==> config.mk <==
export PLATFORM = asap7
export DESIGN_NAME = empaquetador_2a8
export DESIGN_NICKNAME = d
export VERILOG_FILES = /design/src/rtl/empaquetador_2a8.sv
export SDC_FILE = /design/constraint.sdc
export NUM_CORES = 1
export LEC_CHECK = 0
export BUFFER_PORTS_ARGS = -buffer_cell BUFx3_ASAP7_75t_R
export CORE_ASPECT_RATIO = 0.9
export CORE_UTILIZATION = 53
export CORNER = BC
export CTS_BUF_LIST = BUFx8_ASAP7_75t_R
export CTS_CLUSTER_SIZE = 20
export DETAILED_ROUTE_END_ITERATION = 10
export GPL_ROUTABILITY_DRIVEN = 1
export MAX_ROUTING_LAYER = M5
export PLACE_DENSITY_LB_ADDON = 0.12
export SETUP_SLACK_MARGIN = 15.0
export SLEW_MARGIN = 20
export SYNTH_ARGS = -nofsm -noshare
export SYNTH_HDL_FRONTEND = slang
export SYNTH_SLANG_ARGS = --single-unit
==> constraint.sdc <==
# times in ps, capacitances in fF
create_clock -name clk -period 240 [get_ports clk]
set_input_delay 60 -clock clk [delete_from_list [all_inputs] [get_ports clk]]
set_output_delay 60 -clock clk [all_outputs]
set_load 0.5 [all_outputs]
==> src/rtl/empaquetador_2a8.sv <==
// Packs four 2-bit symbols MSB-first into a byte and queues it in a 4-deep show-ahead FIFO.
// Word visible one edge after its 4th symbol; the 4th symbol stalls (ready_in=0) only while the FIFO is full.
module empaquetador_2a8 #(
  parameter int SYM_W         = 2,
  parameter int SYMS_PER_WORD = 4,
  parameter int WORD_W        = 8,
  parameter int FIFO_DEPTH    = 4,
  parameter int CNT_W         = 3
) (
  input  logic              clk,
  input  logic              reset_L,
  input  logic              valid_in,
  input  logic [SYM_W-1:0]  data_in,
  input  logic              flush,
  output logic              ready_in,
  output logic [WORD_W-1:0] data_out,
  output logic              valid_out,
  input  logic              ready_out,
  output logic [CNT_W-1:0]  fifo_count,
  output logic              overflow
);

  localparam int PTR_W    = $clog2(FIFO_DEPTH);
  localparam int LAST_SYM = SYMS_PER_WORD - 1;

  typedef enum logic [1:0] {ACC0, ACC1, ACC2, ACC3} acc_state_e;

  acc_state_e        state_q, state_d;
  logic [WORD_W-1:0] acc_q, acc_d;
  logic [WORD_W-1:0] mem_q [FIFO_DEPTH];
  logic [WORD_W-1:0] mem_d [FIFO_DEPTH];
  logic [PTR_W-1:0]  wr_ptr_q, wr_ptr_d;
  logic [PTR_W-1:0]  rd_ptr_q, rd_ptr_d;
  logic [CNT_W-1:0]  count_q, count_d;
  logic              overflow_q, overflow_d;

  logic              last_sym;
  logic              fifo_full;
  logic              accept;
  logic              push;
  logic              pop;
  logic [WORD_W-1:0] word;

  assign last_sym  = (state_q == acc_state_e'(LAST_SYM[1:0]));
  assign fifo_full = (count_q == CNT_W'(FIFO_DEPTH));
  // Deliberately ignores ready_out so no combinational path crosses the block.
  assign ready_in  = !last_sym || !fifo_full;
  assign accept    = valid_in && ready_in && !flush;
  assign push      = accept && last_sym;
  assign pop       = (count_q != '0) && ready_out;
  assign word      = {acc_q[WORD_W-SYM_W-1:0], data_in};

  assign data_out   = mem_q[rd_ptr_q];
  assign valid_out  = (count_q != '0);
  assign fifo_count = count_q;
  assign overflow   = overflow_q;

  always_comb begin
    state_d    = state_q;
    acc_d      = acc_q;
    mem_d      = mem_q;
    wr_ptr_d   = wr_ptr_q;
    rd_ptr_d   = rd_ptr_q;
    count_d    = count_q;
    overflow_d = overflow_q;

    if (flush) begin
      state_d = ACC0;
      acc_d   = '0;
    end else if (accept) begin
      if (last_sym) begin
        state_d         = ACC0;
        acc_d           = '0;
        mem_d[wr_ptr_q] = word;
        wr_ptr_d        = wr_ptr_q + PTR_W'(1);
      end else begin
        state_d = acc_state_e'(state_q + 2'd1);
        acc_d   = word;
      end
    end else if (valid_in) begin
      overflow_d = 1'b1;
    end

    if (pop) begin
      rd_ptr_d = rd_ptr_q + PTR_W'(1);
    end

    case ({push, pop})
      2'b10:   count_d = count_q + CNT_W'(1);
      2'b01:   count_d = count_q - CNT_W'(1);
      default: count_d = count_q;
    endcase
  end

  always_ff @(posedge clk or negedge reset_L) begin
    if (!reset_L) begin
      state_q    <= ACC0;
      acc_q      <= '0;
      wr_ptr_q   <= '0;
      rd_ptr_q   <= '0;
      count_q    <= '0;
      overflow_q <= 1'b0;
      for (int i = 0; i < FIFO_DEPTH; i++) begin
        mem_q[i] <= '0;
      end
    end else begin
      state_q    <= state_d;
      acc_q      <= acc_d;
      mem_q      <= mem_d;
      wr_ptr_q   <= wr_ptr_d;
      rd_ptr_q   <= rd_ptr_d;
      count_q    <= count_d;
      overflow_q <= overflow_d;
    end
  end

endmodule
After elaboration in Yosys (flattened, before gate mapping)
Index checks and enable logic that the tools add are counted.
{ "classes": {"div_mod_pow": 0, "n_mul": 0, "n_eq_ne": 4, "addsub": 5, "bitwise": 4, "shifts": 0, "mux": 13, "n_lt_le_gt_ge": 3, "reduce_logical": 14} }
{ "op_table": {"columns": ["operator", "n"], "rows": [
  ["32-bit bitwise mux", 1],
  ["8-bit two-way mux", 3],
  ["6-bit two-way mux", 3],
  ["8-bit binary-select mux with 2-bit select", 1],
  ["8-bit demux with 2-bit select", 1],
  ["2-bit by 1-bit adder with 2-bit output, second input constant", 3],
  ["3-bit >= comparator, second input constant", 2],
  ["2-bit two-way mux", 3],
  ["2-bit inverter with 3-bit output", 2],
  ["3-bit case mux with 2 select lines", 1],
  ["3-bit AND reduction", 2],
  ["1-bit logical AND", 5],
  ["2-bit == test, second input constant", 2],
  ["2-bit nonzero test", 2],
  ["3-bit by 1-bit adder with 3-bit output, second input constant", 1],
  ["3-bit == test, second input constant", 1],
  ["1-bit logical NOT", 3],
  ["3-bit by 1-bit less-than comparator with 1-bit output, second input constant", 1],
  ["3-bit nonzero test", 1],
  ["3-bit by 1-bit subtractor with 3-bit output, second input constant", 1],
  ["2-bit by 1-bit == test with 1-bit output, second input constant", 1],
  ["1-bit inverter", 2],
  ["1-bit logical OR", 1]
]} }
{ "totals": {"elab_cells": 53, "latchBits": 0, "ram_bits": 0, "mem_count": 0, "regBits": 48, "mem_bits_ro": 0, "inputBits": 7, "out_inout_bits": 14} }

Logic depth before layout (Yosys ltp)
Gate-level depths: netlist (run 1).
{ "depth": {"depth_word": 8, "mapped_depth": 7, "depth_no_buf": 4} }

Worst setup path after synthesis (run 1)
OpenSTA, ideal clock, no wires.
{ "synth_path": {"kind": "reg2out", "start": "register rd_ptr_q[0]", "end": "output data_out[5]", "n_path_buf": 2, "stages_incl_launch_ff": 6, "required_ps": 180.0, "t_arrival_ps": 135.6, "setup_slack_ps": 44.4, "cell_sequence": "DFFASRHQNx1 BUFx2 BUFx2 NAND2x1 OA211x2 AO21x1"} }
{ "synth_between": {"elab_chain_len": 4} }
{ "synth_rtl": {"columns": ["item", "line", "source"], "rows": [
  ["start, declared", "33", "logic [PTR_W-1:0] rd_ptr_q, rd_ptr_d;"],
  ["start signal, assigned", "111", "rd_ptr_q <= rd_ptr_d;"],
  ["2-bit inverter with 3-bit output (implied by the code)", "53", "assign data_out = mem_q[rd_ptr_q];"],
  ["8-bit binary-select mux with 2-bit select", "53", null],
  ["8-bit two-way mux (implied by the code) (2 in a row)", "53", null],
  ["end, declared", "16", "output logic [WORD_W-1:0] data_out,"]
]} }
Every way passes these cells. The select of a mux whose other input is x is not followed.

Final worst setup path (run 1)
Same ends and word-level chain as after synthesis.

==> results by group, run 1 <==
STA
  • Max_slew headroom: 60.86%
  • Crit share post-route: 97.34%
  • Period minus WS final: 233.6 ps
  • Sum of negative setup slack: 0 ps
  • Max-slew violation count: 0
  • RSZ-0062 raised after global routing: yes
  • Actual slew at the worst max-slew pin: 125.2 ps
  • Final Hold Vio Count: 0
  • Worst clock skew: 2.623 ps
  • Setup-failing EPs final: 0
  • Max Freq: 4280 MHz

Placed design
  • Final Wtd Congestion: 0.5712
  • Dpl hpwl: 486.2 µm
  • IO Port Bufs: 20

Logic synthesis
  • Area share of fa/ha/maj cells after synthesis: 0%
  • Ys async rst share: 100.0%
  • Post-synthesis simple-gate area fraction: 19.98%
  • Synth Flop Type: DFFASRHQNx1
  • Post-Synthesis Cells: 251
  • Most area-consuming cells after synthesis: DFFASRHQNx1 (48%), AND4x1 (8.6%), AOI21x1 (8.6%), AO21x1 (3.2%), OA211x2 (3.1%)
  • Top-count cell post-synth: DFFASRHQNx1
  • Area share of the largest cell type after synthesis: 47.96%
  • Average size of a mapped cell: 0.1511 µm²
  • Combinational family with the most area after synthesis: compound AO/OA/AOI/OAI gates
  • Yosys warnings: 1
  • Mapped cell area: 37.94 µm²
  • Post-synth top cells: DFFASRHQNx1 (48), AND4x1 (32), AOI21x1 (28)
  • Synth area leader: DFFASRHQNx1
  • Synth cell types: 26
  • Post-synthesis register bit count: 48
  • Post-synthesis xor/xnor area fraction: 2.537%
  • Compound-Gate Fraction of Synth Area: 21.06%
  • Sequential cell area fraction in the yosys report: 47.96%

Min path
  • Hold Path Class: in2async

Clocking
  • TritonCTS buffer count: 5
  • Num Clock Sinks: 48
  • Clock transition at path regs: 14 ps
  • CTS tree: built
  • H-tree Lvls: 2
  • Root cell of the clock tree: BUFx8
  • Clock latency at the later pin of the worst-skew pair: 37 ps
  • CTS Hold Buffers Added: 0
  • Clk buf depth: 2

Global routing
  • Vias in the first global route: 2,226
  • Pin count of the biggest net entering global routing: 49
  • Global-route wire length before repair: 1126 µm
  • All-layer global routing usage: 10.41%
  • Gr ovfl total: 0

Power
  • Peak supply drop: 6017 µV
  • Power Dens Cells: 23,840 mW/mm²
  • Clock network fraction of total power: 19.0%
  • Combinational power share: 46.7%
  • Part of the power in registers: 34.3%
  • Total power: 1.052 mW
  • Leakage: 23.51 nW
  • Power Internal: 0.6881 mW
  • Psw: 0.3636 mW
  • Net Sw Frac: 34.57%

Drt
  • Wire per inst: 1.833 µm
  • Routed length on M2: 269 µm
  • Routed Wire Length: 693 µm
  • DRT Pass-1 Iters: 3
  • Vias: 2,602
  • M4 wire len: 64 µm
  • 1st-iter DRT viols: 96
  • DRC viols: 0
  • Remaining antenna violation count: 0
  • Vias/cell: 6.884
  • M3 routed WL: 342 µm

Finish
  • Ant diodes: 0
  • Final core occ: 63.62%
  • Share of layout cells above drive strength 1: 25.62%
  • Post-layout net count: 327
  • P&R area growth vs syn: 16.30%

Die
  • Die area: 109.5 µm²
  • Core Area: 69.34 µm²
  • Initial cell density of the core: 54.71%
  • Boundary Pins: 21
  • Num rows: 29
  • Die H: 10.03 µm
  • Die X: 10.92 µm

Run
  • Max capacitance violation total: 0

Worst setup path
  • WS Path Type: reg2out
  • Worst setup EP type: output port
  • CP startpoint kind: flip-flop
  • WP data required: 180 ps
  • Worst setup startpoint: rd_ptr_q[0]
  • R2r startpoint: fifo_count[2]
  • Crit path max fanout: 7
  • Arrival @ worst endpoint: 174 ps

Run status
  • Status: finished clean
## sequential cells by signal, indices dropped and copies added (netlist names)
name and flops:
mem_q 32, wr_ptr_q 2, overflow 1, acc_q 6
state_q 2, rd_ptr_q 2, fifo_count 3
## per-layer routing
metal	vias up	global-route usage (%)	part of all wire, %
M2	1459	19.55	39
M6	0	-	0
M5	0	2.150	2.3
M7	-	-	0
M4	20	1.665	9.2
M1	971	-	-
M3	152	15.65	49
## final timing paths
kind | endpoint | slack (ps) | cells after the start
min in group clk | overflow | 38 | 1
max | data_out[5] | 6 | 6
max reg2reg | fifo_count[0] | 47 | 3
max in group asynchronous | mem_q[10] | 175 | 1
min | overflow | 30 | 1
min reg2reg | overflow | 38 | 1
## layout by cell type, fill, tap and decap left out, types with 7 or more instances in the layout
cell	n
DFFASRHQNx1	48
TIEHIx1	48
AND4x1	32
BUFx3	31
AOI21x1	28
INVx1	20
AO21x1	14
NAND2x1	12
OA211x2	10
OAI21x1	9
OR2x2	7
## critical path: stages, from the launching register on
cell         delay, ps
DFFASRHQNx1         43
BUFx6f              17
BUFx6f              15
NAND2x1              6
OA211x2             25
AO21x1              16
BUFx3               12
## power groups by stage
stage | clock network, mW | registers (mW) | logic, mW
6_report | 0.200 | 0.361 | 0.491
2_1_floorplan | 0 | 0.352 | 0.351
4_1_cts | 0.203 | 0.374 | 0.441
5_1_grt | 0.209 | 0.364 | 0.513
3_3_place_gp | 0 | 0.380 | 0.419
3_5_place_dp | 0 | 0.380 | 0.421
## what timing repair did
action | in CTS | in global routing
setup buffers | 3 | 8
cloned | 0 | 2
resized for setup | 4 | 1
pin swaps | 0 | 0
endpoints found under the setup margin | 9 | 9
## metrics by stage
step                cell area, µm²  hold slack, ps  instances  worst slack [ps]
floorplan                    39.99           35.76        298             44.37
detailed placement           41.80           37.52        358             38.83
CTS                          43.20           37.74        368             6.066
global placement             41.80           36.99        358             38.75
global route                 44.12           33.88        378             1.792
finish                       44.12           29.88        378             6.376
## logic make-up after synthesis
kind of cell           after synthesis
XOR/XNOR                             6
AO/OA/AOI/OAI                       71
buffers and inverters               46
other                                1
flip-flops                          48
AND/OR/NAND/NOR                     79
## layout make-up
cell class                 count  area (µm²)
clock buffer                   5      0.8748
clock inverter                 2      0.1458
fill                         388       25.22
inverter                      24       1.137
multi-input combinational    156       16.53
sequential                    48       18.20
tap                           58       1.691
tie                           48       2.100
timing repair buffer          37       3.441
Power figures use the tool's default switching activity.
==> run 2, diff against run 1 <==
--- a/config.mk
+++ b/config.mk
@@ -14,7 +14,7 @@
 export DETAILED_ROUTE_END_ITERATION = 10
 export GPL_ROUTABILITY_DRIVEN = 1
 export MAX_ROUTING_LAYER = M5
-export PLACE_DENSITY_LB_ADDON = 0.12
+export PLACE_DENSITY_LB_ADDON = 0.25
 export SETUP_SLACK_MARGIN = 15.0
 export SLEW_MARGIN = 20
 export SYNTH_ARGS = -nofsm -noshare
==> run 2 against run 1 <==
  * Die area unchanged
  * Utilization down 0.65 points
  * Clock-buffer cell count up 1
  * Hold slack worse by 6.9 ps
  * Combinational power down 7.1%
  * First-iteration DRC count down 39%
  * Global-route usage up 0.17 points
  * Critical path type unchanged
  * Critical endpoint is now data_out[6]
==> results by group, run 2 (synthesis gave the netlist of run 1 again) <==
Clocking
  • TritonCTS buffer count: 5
  • Clock transition at path regs: 14 ps
  • Clk buf depth: 2
  • H-tree Lvls: 2
  • CTS tree: built
  • Clock latency at the later pin of the worst-skew pair: 38 ps
  • Num Clock Sinks: 48
  • Root cell of the clock tree: BUFx8
  • CTS Hold Buffers Added: 0

Die
  • Die X: 10.92 µm
  • Boundary Pins: 21
  • Initial cell density of the core: 54.71%
  • Num rows: 29
  • Core Area: 69.34 µm²
  • Die area: 109.5 µm²
  • Die H: 10.03 µm

Global routing
  • Pin count of the biggest net entering global routing: 49
  • Gr ovfl total: 0
  • Global-route wire length before repair: 1150 µm
  • All-layer global routing usage: 10.58%
  • Vias in the first global route: 2,411

Worst setup path
  • CP startpoint kind: flip-flop
  • WS Path Type: reg2out
  • Worst setup startpoint: rd_ptr_q[0]
  • Crit path max fanout: 14
  • R2r setup slk: 41 ps
  • Reg2Reg Capture Point: mem_q[30]
  • Worst setup EP type: output port
  • WP data required: 180 ps
  • CP endpoint: data_out[6]
  • Worst r2r path cells: 6
  • Arrival @ worst endpoint: 172 ps
  • R2r startpoint: state_q[1]

Finish
  • Share of layout cells above drive strength 1: 24.44%
  • Most frequent cells in the layout: DFFASRHQNx1 (48), TIEHIx1 (48), AND4x1 (32)
  • P&R area growth vs syn: 15.10%
  • Ant diodes: 0
  • Post-layout net count: 321
  • Fillers: 376
  • Final core occ: 62.97%
  • Number of flip-flops in the largest register: 32
  • Top reg by flops: mem_q

Placed design
  • Final Wtd Congestion: 0.5706
  • IO Port Bufs: 20
  • Placement Setup Slack: 35.95 ps
  • Dpl hpwl: 491.4 µm

Power
  • Peak supply drop: 7120 µV
  • Power Dens Cells: 23,790 mW/mm²
  • Leakage: 23.11 nW

Drt
  • Vias/cell: 6.788
  • Wire per inst: 1.882 µm
  • Routed length on M2: 257 µm
  • M3 routed WL: 386 µm
  • M4 wire len: 45 µm
  • Remaining antenna violation count: 0
  • Routed Wire Length: 702 µm
  • DRC viols: 0
  • Vias: 2,532
  • DRT Pass-1 Iters: 3
  • 1st-iter DRT viols: 59

Run status
  • Status: finished clean

STA
  • Worst clock skew: 3.066 ps
  • Max-slew violation count: 0
  • Period minus WS final: 231.7 ps
  • Setup ws final: 8.322 ps
  • Max_slew headroom: 50.27%
  • Setup-failing EPs final: 0
  • Max Freq: 4316 MHz
  • RSZ-0062 raised after global routing: yes
  • Crit share post-route: 96.53%
  • Actual slew at the worst max-slew pin: 159.1 ps
  • Final Hold Vio Count: 0
  • Sum of negative setup slack: 0 ps

Min path
  • Hold Path Class: in2async

Run
  • Max capacitance violation total: 0
## run 2: area by class of cell
| type | instances | area, µm² | area share [%] |
|---|---|---|---|
| clock inverters | 2 | 0.1166 | 0.2671 |
| inverters | 24 | 1.137 | 2.604 |
| clock buffers | 6 | 1.050 | 2.404 |
| repair buffers | 31 | 2.843 | 6.511 |
| tie cells | 48 | 2.100 | 4.808 |
| multi-input cells | 156 | 16.53 | 37.86 |
| well taps | 58 | 1.691 | 3.873 |
| flip-flops and latches | 48 | 18.20 | 41.67 |
## run 2: power breakdown
group / leakage, nW / total, mW / internal (mW) / switching [mW]
sequential: 5.80 / 0.365 / 0.319 / 0.0464
clock: 0.978 / 0.217 / 0.116 / 0.101
combinational: 16.3 / 0.456 / 0.243 / 0.213
## run 2: routing by layer
metal	vias to the layer above	part of all wire (%)	global-route usage (%)
M1	960	-	-
M2	1440	37	17.64
M4	18	6.4	1.919
M7	-	0	-
M3	114	55	17.84
M6	0	0	-
M5	0	1.9	1.916
## run 2: per-stage QoR
stage	cell area, µm²	instances	total power, mW	hold slack, ps
6_report	43.67	373	1.039	22.95
2_1_floorplan	39.99	298	0.7033	35.76
3_3_place_gp	41.89	359	0.7996	37.17
3_5_place_dp	41.89	359	0.8050	37.35
5_1_grt	43.67	373	1.071	38.74
4_1_cts	43.39	370	1.033	37.57
## run 2: how the worst min path moves through the flow
stage	start	endpoint	slack, ps	cells past startpoint
finish	reset_L	fifo_count[1]	23	1
global route	overflow	overflow	39	1
CTS	overflow	overflow	38	1
detailed placement	overflow	overflow	37	1
global placement	overflow	overflow	37	1
floorplan	overflow	overflow	36	1
## run 2: worst max-delay path: stages, from the launching register on
cell	delay, ps
DFFASRHQNx1	46
BUFx10	23
NAND2x1	7
OA211x2	26
AO21x1	17
BUFx3	13
## run 2: timing repair
| item | in CTS | in global routing |
|---|---|---|
| cloned | 0 | 1 |
| setup buffers | 3 | 2 |
| endpoints found under the setup margin | 9 | 9 |
| gates resized for setup | 2 | 0 |
